<file path="src/rtl/cpu_instr_encoder_pkg.sv">
// Shared definitions for the instruction encoder. The decoder uses the same
// instruction-type codes and field widths.
//   INSTR_TYPE_WIDTH / OPCODE_WIDTH / FUNCT_WIDTH : request field widths
//   CPU_INSTR_LENGTH / CPU_XLEN / CPU_GREGIDX_WIDTH : word, data and register index widths
//   instr_type_e : instruction format codes carried on in_type
//   stage_t      : one pipeline stage (valid, error flag, assembled word)
package cpu_instr_encoder_pkg;

    localparam int INSTR_TYPE_WIDTH  = 4;
    localparam int OPCODE_WIDTH      = 7;
    localparam int FUNCT_WIDTH       = 10;
    localparam int CPU_INSTR_LENGTH  = 32;
    localparam int CPU_XLEN          = 32;
    localparam int CPU_GREGIDX_WIDTH = 5;

    typedef enum logic [INSTR_TYPE_WIDTH-1:0] {
        INSTR_INVALID = 4'd0,
        INSTR_R       = 4'd1,
        INSTR_I       = 4'd2,
        INSTR_S       = 4'd3,
        INSTR_B       = 4'd4,
        INSTR_U       = 4'd5,
        INSTR_J       = 4'd6,
        INSTR_R4      = 4'd7
    } instr_type_e;

    typedef struct packed {
        logic                        valid;
        logic                        err;
        logic [CPU_INSTR_LENGTH-1:0] instr;
    } stage_t;

endpackage

</file>
<file path="src/rtl/cpu_instr_encoder_if.sv">
// Request/response bus of the instruction encoder.
//   request : in_valid/in_ready handshake with type, opcode, funct, rd, rs1,
//             rs2, rs3 and a 32-bit sign-extended immediate
//   response: out_valid/out_ready handshake with the packed word and error flag
//   master  : the sequencer side (drives requests, consumes words)
//   slave   : the encoder side
interface cpu_instr_encoder_if;
    import cpu_instr_encoder_pkg::*;

    logic                         in_valid;
    logic                         in_ready;
    logic [INSTR_TYPE_WIDTH-1:0]  in_type;
    logic [OPCODE_WIDTH-1:0]      in_opcode;
    logic [FUNCT_WIDTH-1:0]       in_funct;
    logic [CPU_GREGIDX_WIDTH-1:0] in_rd;
    logic [CPU_GREGIDX_WIDTH-1:0] in_rs1;
    logic [CPU_GREGIDX_WIDTH-1:0] in_rs2;
    logic [CPU_GREGIDX_WIDTH-1:0] in_rs3;
    logic [CPU_XLEN-1:0]          in_imm;
    logic                         out_valid;
    logic                         out_ready;
    logic [CPU_INSTR_LENGTH-1:0]  out_instr;
    logic                         out_err;

    modport master (
        output in_valid, in_type, in_opcode, in_funct, in_rd, in_rs1, in_rs2, in_rs3, in_imm,
        output out_ready,
        input  in_ready, out_valid, out_instr, out_err
    );

    modport slave (
        input  in_valid, in_type, in_opcode, in_funct, in_rd, in_rs1, in_rs2, in_rs3, in_imm,
        input  out_ready,
        output in_ready, out_valid, out_instr, out_err
    );

endinterface

</file>
<file path="src/rtl/cpu_instr_imm_pack.sv">
// Combinational immediate packer: scatters the immediate into the bit
// positions its instruction format uses and flags values the format cannot
// represent (out of range, misaligned, or non-zero low bits for U).
//   instr_type : instruction format code
//   imm        : sign-extended byte-offset immediate
//   imm_field  : immediate bits in their instruction-word positions, 0 elsewhere
//   range_err  : immediate not encodable for this format
module cpu_instr_imm_pack
    import cpu_instr_encoder_pkg::*;
(
    input  logic [INSTR_TYPE_WIDTH-1:0] instr_type,
    input  logic [CPU_XLEN-1:0]         imm,
    output logic [CPU_INSTR_LENGTH-1:0] imm_field,
    output logic                        range_err
);

    always_comb begin
        // NOTE: both outputs get a default before the case so that no format
        // leaves them unassigned; a missing default here would infer a latch.
        imm_field = '0;
        range_err = 1'b0;
        case (instr_type)
            INSTR_I: begin
                imm_field[31:20] = imm[11:0];
                range_err        = imm != {{20{imm[11]}}, imm[11:0]};
            end
            INSTR_S: begin
                imm_field[31:25] = imm[11:5];
                imm_field[11:7]  = imm[4:0];
                range_err        = imm != {{20{imm[11]}}, imm[11:0]};
            end
            INSTR_B: begin
                imm_field[31]    = imm[12];
                imm_field[30:25] = imm[10:5];
                imm_field[11:8]  = imm[4:1];
                imm_field[7]     = imm[11];
                range_err        = imm[0] || (imm != {{19{imm[12]}}, imm[12:0]});
            end
            INSTR_U: begin
                imm_field[31:12] = imm[31:12];
                range_err        = |imm[11:0];
            end
            INSTR_J: begin
                imm_field[31]    = imm[20];
                imm_field[30:21] = imm[10:1];
                imm_field[20]    = imm[11];
                imm_field[19:12] = imm[19:12];
                range_err        = imm[0] || (imm != {{11{imm[20]}}, imm[20:0]});
            end
            default: ;
        endcase
    end

endmodule

</file>
<file path="src/rtl/cpu_instr_encoder.sv">
// RV32I/M/F instruction encoder with a 2-stage valid/ready pipeline.
// S1 registers the assembled word and error flag, S2 is the output register.
//   clk, rst_n : core clock, asynchronous active-low reset
//   flush      : synchronous clear of both stage valids; blocks new requests
//   bus        : request/response bus (slave side)
//   err_cnt    : saturating count of errored words delivered
module cpu_instr_encoder
    import cpu_instr_encoder_pkg::*;
#(
    parameter int ERR_CNT_WIDTH = 16
) (
    input  logic                     clk,
    input  logic                     rst_n,
    input  logic                     flush,
    cpu_instr_encoder_if.slave       bus,
    output logic [ERR_CNT_WIDTH-1:0] err_cnt
);

    logic [CPU_INSTR_LENGTH-1:0] imm_field;
    logic                        range_err;
    logic [CPU_INSTR_LENGTH-1:0] word;
    logic                        word_err;
    logic                        type_err;
    logic use_rd, use_rs1, use_rs2, use_rs3, use_f3, use_f7, use_fmt;

    stage_t                      s1_q, s1_d, s2_q, s2_d;
    logic [ERR_CNT_WIDTH-1:0]    err_cnt_q, err_cnt_d;
    logic                        in_ready, in_fire, out_fire, s2_free;

    cpu_instr_imm_pack u_imm_pack (
        .instr_type (bus.in_type),
        .imm        (bus.in_imm),
        .imm_field  (imm_field),
        .range_err  (range_err)
    );

    // Word assembly: pick the register/funct fields each format carries and
    // merge them with the packed immediate. Unused fields stay zero.
    always_comb begin
        use_rd   = 1'b0;
        use_rs1  = 1'b0;
        use_rs2  = 1'b0;
        use_rs3  = 1'b0;
        use_f3   = 1'b0;
        use_f7   = 1'b0;
        use_fmt  = 1'b0;
        type_err = 1'b0;
        case (bus.in_type)
            INSTR_R:          begin use_rd = 1'b1; use_rs1 = 1'b1; use_rs2 = 1'b1; use_f3 = 1'b1; use_f7 = 1'b1; end
            INSTR_I:          begin use_rd = 1'b1; use_rs1 = 1'b1; use_f3 = 1'b1; end
            INSTR_S, INSTR_B: begin use_rs1 = 1'b1; use_rs2 = 1'b1; use_f3 = 1'b1; end
            INSTR_U, INSTR_J: begin use_rd = 1'b1; end
            INSTR_R4:         begin use_rd = 1'b1; use_rs1 = 1'b1; use_rs2 = 1'b1; use_rs3 = 1'b1;
                                    use_f3 = 1'b1; use_fmt = 1'b1; end
            default:          type_err = 1'b1;
        endcase

        word = imm_field | {{(CPU_INSTR_LENGTH-OPCODE_WIDTH){1'b0}}, bus.in_opcode};
        if (use_rd)  word[11:7]  = bus.in_rd;
        if (use_rs1) word[19:15] = bus.in_rs1;
        if (use_rs2) word[24:20] = bus.in_rs2;
        if (use_f3)  word[14:12] = bus.in_funct[2:0];
        if (use_f7)  word[31:25] = bus.in_funct[9:3];
        if (use_fmt) word[26:25] = bus.in_funct[4:3];
        if (use_rs3) word[31:27] = bus.in_rs3;

        word_err = type_err || range_err;
        if (word_err) word = '0;
    end

    // S2 can take a new word when it is empty or its word leaves this cycle;
    // S1 can take a request when it is empty or drains into S2.
    assign s2_free  = !s2_q.valid || bus.out_ready;
    assign out_fire = s2_q.valid && bus.out_ready;
    assign in_ready = !flush && (!s1_q.valid || s2_free);
    assign in_fire  = bus.in_valid && in_ready;

    always_comb begin
        s1_d      = s1_q;
        s2_d      = s2_q;
        err_cnt_d = err_cnt_q;

        if (s2_free) begin
            if (s1_q.valid) s2_d = s1_q;
            else            s2_d.valid = 1'b0;
            s1_d.valid = 1'b0;
        end
        if (in_fire) s1_d = '{valid: 1'b1, err: word_err, instr: word};

        // Flush drops in-flight words but keeps the counter; a transfer in the
        // flush cycle has already happened and is still counted below.
        if (flush) begin
            s1_d.valid = 1'b0;
            s2_d.valid = 1'b0;
        end

        if (out_fire && s2_q.err && (err_cnt_q != '1))
            err_cnt_d = err_cnt_q + ERR_CNT_WIDTH'(1);
    end

    // NOTE: state registers use non-blocking assignments so every flop samples
    // the pre-edge value of the others, independent of block ordering.
    always_ff @(posedge clk or negedge rst_n) begin
        if (!rst_n) begin
            s1_q      <= '0;
            s2_q      <= '0;
            err_cnt_q <= '0;
        end else begin
            s1_q      <= s1_d;
            s2_q      <= s2_d;
            err_cnt_q <= err_cnt_d;
        end
    end

    assign bus.in_ready  = in_ready;
    assign bus.out_valid = s2_q.valid;
    assign bus.out_instr = s2_q.instr;
    assign bus.out_err   = s2_q.err;
    assign err_cnt       = err_cnt_q;

endmodule

</file>
<file path="src/flat_wrapper.sv">
// flat-port wrapper written by rule: the top's interface ports become plain ports
module cpu_instr_encoder_flat import cpu_instr_encoder_pkg::*;
#(
    parameter int ERR_CNT_WIDTH = 16
)
  (clk, rst_n, flush, err_cnt, bus_in_valid, bus_in_type, bus_in_opcode, bus_in_funct, bus_in_rd, bus_in_rs1, bus_in_rs2, bus_in_rs3, bus_in_imm, bus_out_ready, bus_in_ready, bus_out_valid, bus_out_instr, bus_out_err);
  cpu_instr_encoder_if bus_i ();
  input  logic clk;
  input  logic rst_n;
  input  logic flush;
  output logic [ERR_CNT_WIDTH-1:0] err_cnt;
  input wire logic [$bits(bus_i.in_valid)-1:0] bus_in_valid;
  input wire logic [$bits(bus_i.in_type)-1:0] bus_in_type;
  input wire logic [$bits(bus_i.in_opcode)-1:0] bus_in_opcode;
  input wire logic [$bits(bus_i.in_funct)-1:0] bus_in_funct;
  input wire logic [$bits(bus_i.in_rd)-1:0] bus_in_rd;
  input wire logic [$bits(bus_i.in_rs1)-1:0] bus_in_rs1;
  input wire logic [$bits(bus_i.in_rs2)-1:0] bus_in_rs2;
  input wire logic [$bits(bus_i.in_rs3)-1:0] bus_in_rs3;
  input wire logic [$bits(bus_i.in_imm)-1:0] bus_in_imm;
  input wire logic [$bits(bus_i.out_ready)-1:0] bus_out_ready;
  output wire logic [$bits(bus_i.in_ready)-1:0] bus_in_ready;
  output wire logic [$bits(bus_i.out_valid)-1:0] bus_out_valid;
  output wire logic [$bits(bus_i.out_instr)-1:0] bus_out_instr;
  output wire logic [$bits(bus_i.out_err)-1:0] bus_out_err;
  assign bus_i.in_valid = bus_in_valid;
  assign bus_i.in_type = bus_in_type;
  assign bus_i.in_opcode = bus_in_opcode;
  assign bus_i.in_funct = bus_in_funct;
  assign bus_i.in_rd = bus_in_rd;
  assign bus_i.in_rs1 = bus_in_rs1;
  assign bus_i.in_rs2 = bus_in_rs2;
  assign bus_i.in_rs3 = bus_in_rs3;
  assign bus_i.in_imm = bus_in_imm;
  assign bus_i.out_ready = bus_out_ready;
  assign bus_in_ready = bus_i.in_ready;
  assign bus_out_valid = bus_i.out_valid;
  assign bus_out_instr = bus_i.out_instr;
  assign bus_out_err = bus_i.out_err;
  cpu_instr_encoder #(.ERR_CNT_WIDTH(ERR_CNT_WIDTH)) u_core (.clk(clk), .rst_n(rst_n), .flush(flush), .bus(bus_i), .err_cnt(err_cnt));
endmodule
</file>
<file path="config.mk">
export PLATFORM = asap7
export DESIGN_NAME = cpu_instr_encoder_flat
export DESIGN_NICKNAME = d
export VERILOG_FILES = /design/src/rtl/cpu_instr_encoder_pkg.sv /design/src/rtl/cpu_instr_encoder_if.sv /design/src/rtl/cpu_instr_imm_pack.sv /design/src/rtl/cpu_instr_encoder.sv /design/src/flat_wrapper.sv
export SDC_FILE = /design/constraint.sdc
export NUM_CORES = 1
export LEC_CHECK = 0
export BUFFER_PORTS_ARGS = -buffer_cell BUFx4_ASAP7_75t_R
export CELL_PAD_IN_SITES_DETAIL_PLACEMENT = 2
export CELL_PAD_IN_SITES_GLOBAL_PLACEMENT = 2
export CORE_AREA = 1 1 14.7 14.9
export CORNER = BC
export CTS_CLUSTER_DIAMETER = 50
export DETAILED_ROUTE_END_ITERATION = 8
export DIE_AREA = 0 0 15.7 15.9
export GPL_TIMING_DRIVEN = 0
export MAX_ROUTING_LAYER = M5
export PLACE_DENSITY = 0.79
export SYNTH_ARGS = -nofsm -noshare
export SYNTH_HDL_FRONTEND = slang
export SYNTH_SLANG_ARGS = --single-unit
</file>
<file path="constraint.sdc">
# times in ps, capacitances in fF
create_clock -name clk -period 233 [get_ports clk]
set_input_delay 34.95 -clock clk [delete_from_list [all_inputs] [get_ports clk]]
set_output_delay 34.95 -clock clk [all_outputs]
set_load 2 [all_outputs]
</file>
==> results of run 1 <==
==> power by group <==
group          internal (uW)  switching, uW
Clock                    167            172
Combinational            231            191
Sequential               483           29.4
==> cell type report <==
cell class | count | area share (%)
Sequential cell | 84 | 37.0
Multi-Input combinational cell | 238 | 31.1
Timing Repair Buffer | 131 | 15.5
Inverter | 91 | 4.62
Tie cell | 84 | 4.27
Tap cell | 102 | 3.45
Buffer | 25 | 2.24
Clock buffer | 13 | 1.83
Clock inverter | 1 | 0.0847
==> flip-flops by register name, indices dropped and copies added (netlist names) <==
register	flops
u_core.bus.out_err	1
u_core.bus.out_instr	32
u_core.bus.out_valid	1
u_core.err_cnt	16
u_core.s1_q	34
==> kinds of logic after synthesis <==
kind of cell | after synthesis | synth area share, %
xor gates and xnor gates | 11 | 2.73
AOI/OAI and AO/OA | 124 | 23.6
DFF | 84 | 49.3
buffers and inverters | 116 | 9.13
other | 1 | 0.0678
and+or+nand+nor | 103 | 15.1
==> through the flow <==
step	power [uW]	instance area, um^2	setup TNS [ps]
after floorplan	762	68.2	0
after global placement	943	84.2	-2.15
after detailed placement	950	84.2	-9.28
after CTS	1290	86.1	0
after global routing	1320	86.1	0
final	1280	86.1	0
==> worst paths after layout <==
path                            slack (ps)  cells after the start                                   end
worst max-delay path                    10                      6         u_core.err_cnt[2]$_DFFE_PN0P_
worst min-delay path                     6                      2            u_core.s1_q[5]$_DFFE_PN0P_
worst max register to register          10                      6         u_core.err_cnt[2]$_DFFE_PN0P_
worst min register to register          41                      1           u_core.s1_q[32]$_DFFE_PN0P_
max in group asynchronous              171                      1  u_core.bus.out_instr[26]$_DFFE_PN0P_
min in group asynchronous                7                      1   u_core.bus.out_instr[6]$_DFFE_PN0P_
==> repair_timing <==
action / 4_1_cts / 5_1_grt
pin swaps: 1 / 0
endpoints found under the setup margin: 8 / 6
hold endpoints to repair: 1 / 0
setup buffers: 2 / 0
hold buffers: 1 / 0
gates resized for setup: 0 / 1
==> metal layers <==
metal | vias up | part of all wire, %
M1 | 1939 | -
M7 | - | 0
M6 | 0 | 0
M5 | 0 | 3.7
M4 | 59 | 8.2
M2 | 2899 | 40
M3 | 268 | 48
==> cell usage in the layout, fill, tap and decap left out, types with 2 or more instances in the layout <==
| cell | synthesis | layout |
|---|---|---|
| BUFx2 | 21 | 22 |
| AO21x1 | 6 | 6 |
| AO221x1 | 6 | 6 |
| AOI21x1 | 2 | 2 |
| BUFx8 | 0 | 2 |
| NAND2x1 | 2 | 2 |
| BUFx3 | 3 | 6 |
| AO22x1 | 17 | 17 |
| TIEHIx1 | 1 | 84 |
| AND3x1 | 6 | 6 |
| BUFx4 | 0 | 137 |
| AO222x2 | 11 | 11 |
| INVx1 | 91 | 91 |
| XNOR2x2 | 10 | 10 |
| AND2x2 | 11 | 11 |
| NOR2x1 | 7 | 7 |
| OR3x1 | 44 | 44 |
| OR4x1 | 13 | 13 |
| OAI21x1 | 3 | 3 |
| AND4x1 | 8 | 8 |
| DFFASRHQNx1 | 84 | 84 |
| OA211x2 | 2 | 2 |
| OR5x1 | 4 | 4 |
| AO32x1 | 33 | 33 |
| OR2x2 | 4 | 4 |
| OA21x2 | 38 | 38 |
==> impl_metrics.csv, run 1 <==
group,metric,value,unit
floorplan,initial_core_util,34.3,%
hold_path,hp-start,"bus_in_opcode[5]",
worst_setup_path,r2r_start,"u_core.err_cnt[8]$_DFFE_PN0P_",
worst_setup_path,crit_family,"simple AND/OR/NAND/NOR gates",
timing,holdWs,6.36,ps
timing,setup_violations,0,
grt,grt_max_degree,85,
timing,max_freq,4480,MHz
grt,m4_usage,2.82,%
yosys,synth_cells,439,
routing,routed-via-count,5165,
yosys,yosysMostFrequentCell,"INVx1",
routing,wl,1700,um
cts,path_clk_slew,20,ps
grt,grt_use_total,11.0,%
worst_setup_path,required,267,ps
yosys,synth_common_cells,"INVx1 (91), DFFASRHQNx1 (84), OR3x1 (44), OA21x2 (38), AO32x1 (33)",
layout,antenna_cells,0,
cts,htreeDepth,3,
layout,stdcell_count,769,
cts,cts.sinks,84,
layout,synthToLayoutAreaGrowth,33.4,%
flow_run,cap_viol_max_count,0,
routing,ant_nets,0,
yosys,yosysUniqueCellTypes,36,
cts,cts_buffers,9,
routing,dr.pass1.iters,4,
timing,timing.slew.headroom,40.3,%
timing,min_period_over_period,95.7,%
worst_setup_path,cp_max_fo,10,
layout,seq_area,31.8,um^2
timing,finalHoldViolCount,0,
placement,hpwlAfterDp,1390,um
floorplan,io_pins,129,
layout,nets,742,
worst_setup_path,cp_data_arrival_time,257,ps
layout,final_util,45.8,%
worst_setup_path,cp-start-kind,"flop",
placement,dp.cells,752,
routing,drt-initial-drc-count,135,
timing,layout_setup_ws,9.95,ps
power,p_leak,0.0423,uW
floorplan,coreArea,188,um^2
worst_setup_path,worst_path_max_delay_cell,"DFFASRHQNx1",
grt,m2_usage,19.2,%
yosys,ys_warn_count,1,
routing,wl_m4,140,um
worst_setup_path,cpPeakStageDelay,54,ps
worst_setup_path,worstSetupEndpointType,"flop",
cts,clk_path_buf_depth,2,
grt,globalRoute.busiestLayer,"M2",
floorplan,die_h,15.9,um
timing,finClkSkew,3.91,ps
timing,period_needed,223,ps
layout,final_layout_size_suffix_gt1_share,37.8,%
yosys,synth_top_area_share,49.3,%
timing,rsz0062_at_grt,"false",
routing,remaining_drc_errors,0,
yosys,synth.area.top_cells,"DFFASRHQNx1 (49%), INVx1 (6.2%), OA21x2 (6.0%)",
power,power_density,14800,mW/mm^2
routing,wl_m2,681,um
cts,clkLatencyLatePin,48,ps
routing,wl_per_cell,2.21,um
routing,m3_length,812,um
yosys,synth-seq-area-share,49.3,%
power,vdd_drop_max,5350,uV
cts,cts_tree,"built",
status,status,"finished, final reports clean",
worst_setup_path,crit_top_cell,"OR5x1",
floorplan,die-area,250,um^2
hold_path,hp-class,"input pin to flop",
floorplan,rows,51,
worst_setup_path,cp-startpoint,"u_core.err_cnt[8]$_DFFE_PN0P_",
grt,grtUsagem3,17.0,%
grt,grt_pass1_wl,2690,um
worst_setup_path,crit_chain,"OR5x1, OR5x1, OAI21x1, BUFx3, OR3x1, XNOR2x2",
yosys,synth-async-reset-ratio,100,%
routing,viasPerCell,6.72,
placement,io_buffers,128,
floorplan,die_x,15.7,um
worst_setup_path,setup.worst_path.class,"flop to flop",
cts,clockRootBuffer,"BUFx4",
grt,overflow,0,
yosys,synth_top_area_cell,"DFFASRHQNx1",
worst_setup_path,crit_buf_inv,1,
layout,multi_input_area,26.8,um^2
yosys,yosys_most_used_dff,"DFFASRHQNx1",
placement,dp_slack,-3.52,ps
timing,tightest_slew,191,ps
layout,fillers,1227,
placement,place.gp.congestion,0.593,
yosys,syn_area_per_cell,0.147,um^2
timing,final_max_slew_viol_count,0,
grt,grt_pass1_vias,5181,
yosys,syn-cell-area,64.5,um^2
yosys,synth_seq_cells,84,
Note: power is estimated with default switching activity, not from simulation.
==> inputs of run 2 (changes only) <==
ABC_AREA = 1   (was not set)
CORE_AREA = 1 1 15.5 15.7   (was 1 1 14.7 14.9)
DIE_AREA = 0 0 16.5 16.7   (was 0 0 15.7 15.9)
PLACE_DENSITY = 0.8   (was 0.79)
==> run 2 against run 1 <==
  * The flow now finishes with violations (hold timing)
  * First-iteration DRC count decreased by 20%
  * Synthesized area increased by 15%
  * Clock skew decreased by 0.91 ps
  * Clock power about the same
  * Cell area increased by 11%
  * Worst setup slack got worse by 0.77 ps
  * Total power decreased by 1.1%
  * Critical path type unchanged
==> impl_metrics.csv, run 2 <==
group,metric,value,unit
status,status,"complete, but fails checks",
status,violations,"hold timing",
floorplan,die_x,16.5,um
layout,largest_register_ffs,34,
routing,remaining_drc_errors,0,
flow_run,cap_viol_max_count,0,
yosys,synth_top_area_share,43.1,%
yosys,synth-seq-area-share,43.1,%
layout,seq_area,31.8,um^2
placement,hpwlAfterDp,1490,um
power,power_frac_clock,27.2,%
layout,final_util,45.5,%
timing,finalSetupTns,0,ps
cts,clk_path_buf_depth,2,
floorplan,coreArea,211,um^2
worst_setup_path,cp_max_fo,10,
yosys,synth.area.top_cells,"DFFASRHQNx1 (43%), NAND2x1 (9.5%), NOR2x1 (7.1%)",
power,internal_power,786,uW
layout,fillers,1382,
placement,place.gp.congestion,0.582,
yosys,ys_warn_count,1,
worst_setup_path,cp-startpoint,"u_core.err_cnt[1]$_DFFE_PN0P_",
timing,holdWs,-6.48,ps
yosys,synth_common_cells,"INVx1 (101), DFFASRHQNx1 (84), NAND2x1 (80), NOR2x1 (60), AO21x1 (36)",
yosys,syn-cell-area,73.9,um^2
yosys,syn_area_per_cell,0.136,um^2
yosys,yosysMostFrequentCell,"INVx1",
cts,clockRootBuffer,"BUFx4",
yosys,synth_top_area_cell,"DFFASRHQNx1",
timing,setup_violations,0,
worst_setup_path,setup.worst_path.class,"flop to flop",
timing,timing.slew.headroom,33.2,%
layout,final_layout_size_suffix_gt1_share,29.1,%
layout,nets,853,
floorplan,rows,54,
grt,grt_use_total,10.8,%
timing,min_period_over_period,96.1,%
placement,dp_slack,7.79,ps
layout,layout_common_cells,"BUFx4 (137), INVx1 (101), DFFASRHQNx1 (84), TIEHIx1 (84), NAND2x1 (80)",
floorplan,die_h,16.7,um
layout,antenna_cells,0,
layout,final_common_cell,"BUFx4",
layout,synthToLayoutAreaGrowth,29.9,%
timing,period_needed,224,ps
cts,cts.sinks,84,
routing,viasPerCell,6.10,
cts,htreeDepth,3,
routing,wl,1810,um
routing,wl_m4,180,um
grt,grt_max_degree,85,
timing,max_freq,4470,MHz
cts,clkLatencyLatePin,49,ps
yosys,synth_cells,545,
power,vdd_drop_max,3920,uV
grt,overflow,0,
floorplan,initial_core_util,35.0,%
cts,cts.repair.resized,0,
routing,wl_m2,682,um
routing,m3_length,890,um
worst_setup_path,r2r_start,"u_core.err_cnt[1]$_DFFE_PN0P_",
timing,finClkSkew,2.99,ps
routing,wl_per_cell,2.04,um
worst_setup_path,required,271,ps
worst_setup_path,cp-start-kind,"flop",
routing,ant_nets,0,
yosys,yosys_most_used_dff,"DFFASRHQNx1",
timing,finalHoldViolCount,1,
cts,cts_buffers,9,
routing,routed-via-count,5420,
layout,multi_input_area,35.2,um^2
power,p_seq_share,36.4,%
worst_setup_path,cp_data_arrival_time,262,ps
grt,grt_pass1_vias,5644,
worst_setup_path,worstSetupEndpointType,"flop",
timing,final_max_slew_viol_count,0,
power,swShare,37.6,%
cts,cts_tree,"built",
placement,io_buffers,128,
power,fin_total_pwr,1260,uW
power,p_sw,475,uW
routing,drt-initial-drc-count,108,
timing,tightest_slew,214,ps
yosys,synth_seq_cells,84,
yosys,yosysUniqueCellTypes,38,
floorplan,io_pins,129,
yosys,synth-async-reset-ratio,100,%
timing,layout_setup_ws,9.18,ps
power,power_density,13100,mW/mm^2
power,p_leak,0.0498,uW
routing,dr.pass1.iters,3,
hold_path,hp-class,"input pin to async pin",
cts,path_clk_slew,20,ps
power,p_comb_share,36.4,%
layout,largest-register,"u_core.s1_q",
grt,grt_pass1_wl,2890,um
floorplan,die-area,276,um^2
[run 2: cell types whose count changed after synthesis, moves of 11 or more]
cell,change
AO21x1,+30
AO222x2,-11
AO22x1,-13
AO32x1,-25
AOI21x1,+24
NAND2x1,+78
NOR2x1,+53
OA21x2,-36
OAI21x1,+32
OR3x1,-42
[run 2: power groups by stage]
stage                     sequential (uW)  clock [uW]  combinational, uW
after CTS                             461         347                452
after global placement                470           0                445
after global routing                  462         364                482
after detailed placement              472           0                450
after floorplan                       467           0                287
final                                 459         343                458
[run 2: worst max-delay path, cell delays in order, from the launching register on]
cell         delay [ps]
DFFASRHQNx1          59
NOR3x1               23
NAND3x1              23
NOR3x2               18
NAND3x1              19
OAI21x1              32
XOR2x2               34
[run 2: path summary, 6_finish.rpt]
| kind | cells past startpoint | to | slack, ps |
|---|---|---|---|
| worst max-delay path | 6 | u_core.err_cnt[0]$_DFFE_PN0P_ | 9 |
| worst min-delay path | 1 | u_core.err_cnt[15]$_DFFE_PN0P_ | -6 |
| worst max register to register | 6 | u_core.err_cnt[0]$_DFFE_PN0P_ | 9 |
| worst min register to register | 1 | u_core.s1_q[32]$_DFFE_PN0P_ | 43 |
| max in group asynchronous | 1 | u_core.s1_q[17]$_DFFE_PN0P_ | 173 |
| min in group clk | 3 | u_core.s1_q[5]$_DFFE_PN0P_ | 1 |
[run 2: timing repair]
| item | 4_1_cts | 5_1_grt |
|---|---|---|
| setup endpoints to repair | 0 | 1 |
| hold buffers | 2 | 4 |
| setup buffers | 0 | 2 |
| hold endpoints to repair | 2 | 4 |
[run 2: through the flow]
stage | instances | instance area, um^2
CTS | 882 | 95.5
global route | 888 | 96.0
finish | 888 | 96.0
detailed placement | 864 | 93.7
global placement | 864 | 93.7
floorplan | 628 | 77.5
[run 2: cells by family (layout without fill, tap and decap cells)]
logic type	count (synthesis)	count (layout)	synth area share, %
other	1	84	0.0592
AOI/OAI and AO/OA	126	126	19.5
xor gates and xnor gates	11	11	2.39
DFF	84	84	43.1
and+or+nand+nor	197	197	25.8
buffers and inverters	126	278	9.19
[run 2: per-layer routing]
layer | global-route usage (%) | part of all wire, % | vias up
M1 | - | - | 2082
M7 | - | 0 | -
M6 | - | 0 | 0
M5 | 2.59 | 3.1 | 0
M4 | 3.19 | 9.9 | 62
M3 | 16.8 | 49 | 281
M2 | 18.0 | 38 | 2995
[run 2: area by class of cell]
class / instances / share of cell area [%]
multi-input cells: 334 / 36.7
flip-flops and latches: 84 / 33.2
repair buffers: 136 / 14.2
inverters: 108 / 5.03
tie cells: 84 / 3.83
well taps: 108 / 3.28
plain buffers: 18 / 2.05
clock buffers: 11 / 1.28
clock inverters: 5 / 0.440
==> inputs of run 3 (changes only) <==
CORE_AREA = 1 1 16.3 14.9   (was 1 1 15.5 15.7)
DIE_AREA = 0 0 17.3 15.9   (was 0 0 16.5 16.7)
PLACE_DENSITY = 0.81   (was 0.8)
==> run 3 against run 2 <==
  * Worst setup slack improved by 3.4 ps
  * Via count about the same
  * Sequential power about the same
  * Count of clock-buffer cells in the layout increased by 1
  * Global-route usage increased by 0.18 points
  * Highest routed layer unchanged
  * The flow now finishes without violations
  * Clock power increased by 7.9%
  * Critical path depth increased by 3
==> impl_metrics.csv, run 3 (synthesized netlist as in run 2, its figures left out) <==
group,metric,value,unit
status,status,"finished, final reports clean",
worst_setup_path,cp_data_arrival_time,256,ps
routing,wl_per_cell,2.07,um
routing,ant_nets,0,
flow_run,cap_viol_max_count,0,
power,internal_power,809,uW
timing,min_period_over_period,94.6,%
timing,max_freq,4540,MHz
power,p_comb_share,35.3,%
grt,overflow,0,
power,p_sw,475,uW
routing,m3_length,876,um
timing,setup_violations,0,
grt,grt_max_degree,85,
worst_setup_path,setup.worst_path.class,"flop to flop",
routing,viasPerCell,6.10,
floorplan,io_pins,129,
floorplan,die_x,17.3,um
routing,remaining_drc_errors,0,
cts,clockRootBuffer,"BUFx4",
placement,place.gp.congestion,0.581,
timing,period_needed,220,ps
routing,top_layer,"M5",
layout,layout_common_cells,"BUFx4 (137), INVx1 (101), DFFASRHQNx1 (84), TIEHIx1 (84), NAND2x1 (80)",
worst_setup_path,crit_buf_inv,1,
placement,hpwlAfterDp,1490,um
hold_path,hp-class,"input pin to async pin",
timing,finClkSkew,3.46,ps
worst_setup_path,required,268,ps
routing,wl,1840,um
placement,io_buffers,128,
layout,fillers,1405,
worst_setup_path,crit_family,"simple AND/OR/NAND/NOR gates",
routing,drt-initial-drc-count,92,
cts,htreeDepth,3,
layout,antenna_cells,0,
layout,largest-register,"u_core.s1_q",
timing,layout_setup_ws,12.6,ps
timing,timing.slew.headroom,40.5,%
cts,cts.sinks,84,
worst_setup_path,worstSetupEndpointType,"flop",
floorplan,initial_core_util,35.2,%
floorplan,die-area,275,um^2
cts,cts_tree,"built",
layout,final_layout_size_suffix_gt1_share,29.7,%
layout,largest_register_ffs,34,
layout,final_common_cell,"BUFx4",
worst_setup_path,cpPeakStageDelay,60,ps
layout,nets,860,
placement,dp_slack,6.79,ps
layout,synthToLayoutAreaGrowth,30.7,%
worst_setup_path,worst_path_max_delay_cell,"DFFASRHQNx1",
power,power_density,13300,mW/mm^2
floorplan,coreArea,210,um^2
cts,clk_path_buf_depth,2,
timing,final_max_slew_viol_count,0,
power,p_leak,0.0509,uW
cts,path_clk_slew,20,ps
grt,grt_use_total,11.0,%
power,p_seq_share,35.8,%
grt,grt_pass1_wl,2920,um
cts,cts.repair.resized,0,
worst_setup_path,cp_max_fo,10,
routing,wl_m4,139,um
power,vdd_drop_max,5530,uV
power,power_frac_clock,28.8,%
floorplan,rows,51,
routing,routed-via-count,5423,
timing,rsz0062_at_grt,"false",
grt,grt_pass1_vias,5678,
worst_setup_path,cp-start-kind,"flop",
cts,clkLatencyLatePin,49,ps
timing,tightest_slew,190,ps
worst_setup_path,crit_chain,"NOR2x2, NAND3x2, NOR3x2, NAND3x2, NOR2x1, AOI21x1, BUFx4f, NAND2x1, NAND2x1",
floorplan,die_h,15.9,um
timing,finalHoldViolCount,0,
power,fin_total_pwr,1280,uW
power,swShare,37.0,%
cts,cts_buffers,9,
routing,dr.pass1.iters,3,
timing,finalSetupTns,0,ps
routing,wl_m2,756,um
[run 3: cell count changes in the layout (fill, tap and decap cells not counted), sizes merged]
| cell | delta |
|---|---|
| BUF | +8 |
| INV | -1 |
[run 3: final cells by class]
class / count / area [um^2] / area share [%]
multi-input cells: 334 / 35.2 / 36.5
flip-flops and latches: 84 / 31.8 / 33.0
repair buffers: 143 / 14.3 / 14.8
inverters: 108 / 4.83 / 5.00
tie cells: 84 / 3.67 / 3.80
well taps: 102 / 2.97 / 3.08
plain buffers: 18 / 1.97 / 2.04
clock buffers: 12 / 1.46 / 1.51
clock inverters: 4 / 0.365 / 0.377
[run 3: repair_timing]
| item | CTS | global route |
|---|---|---|
| setup buffers | 0 | 7 |
| endpoints found under the setup margin | 0 | 1 |
| hold buffers | 6 | 2 |
| hold endpoints to repair | 6 | 2 |
[run 3: power groups by stage]
stage | sequential (uW) | clock, uW | combinational (uW)
3_3_place_gp | 470 | 0 | 445
6_report | 460 | 370 | 454
3_5_place_dp | 472 | 0 | 451
5_1_grt | 463 | 390 | 478
4_1_cts | 461 | 375 | 454
2_1_floorplan | 467 | 0 | 287
[run 3: per-stage QoR]
step | hold WS [ps] | util (%) | instances | instance area (um^2)
finish | 1.48 | 46.1 | 889 | 96.6
CTS | 0.415 | 45.7 | 880 | 95.8
floorplan | 18.0 | - | 628 | 77.5
global route | 0.125 | 46.1 | 889 | 96.6
detailed placement | 44.1 | 44.6 | 858 | 93.6
global placement | 43.8 | 44.6 | 858 | 93.6
[run 3: layer usage]
| metal | vias up | track usage, % |
|---|---|---|
| M7 | - | - |
| M2 | 3006 | 19.1 |
| M3 | 259 | 16.8 |
| M5 | 0 | 2.72 |
| M1 | 2096 | - |
| M6 | 0 | - |
| M4 | 62 | 2.68 |
[run 3: path summary, 6_finish.rpt]
kind | from | to | slack, ps | cells after the start
hold reg to reg | u_core.s1_q[32]$_DFFE_PN0P_ | u_core.s1_q[32]$_DFFE_PN0P_ | 43 | 1
setup reg to reg | u_core.err_cnt[1]$_DFFE_PN0P_ | u_core.err_cnt[8]$_DFFE_PN0P_ | 13 | 9
min in group clk | bus_in_rs2[0] | u_core.s1_q[20]$_DFFE_PN0P_ | 3 | 3
hold / removal | rst_n | u_core.err_cnt[13]$_DFFE_PN0P_ | 1 | 1
max in group asynchronous | rst_n | u_core.bus.out_instr[13]$_DFFE_PN0P_ | 176 | 1
setup / recovery | u_core.err_cnt[1]$_DFFE_PN0P_ | u_core.err_cnt[8]$_DFFE_PN0P_ | 13 | 9
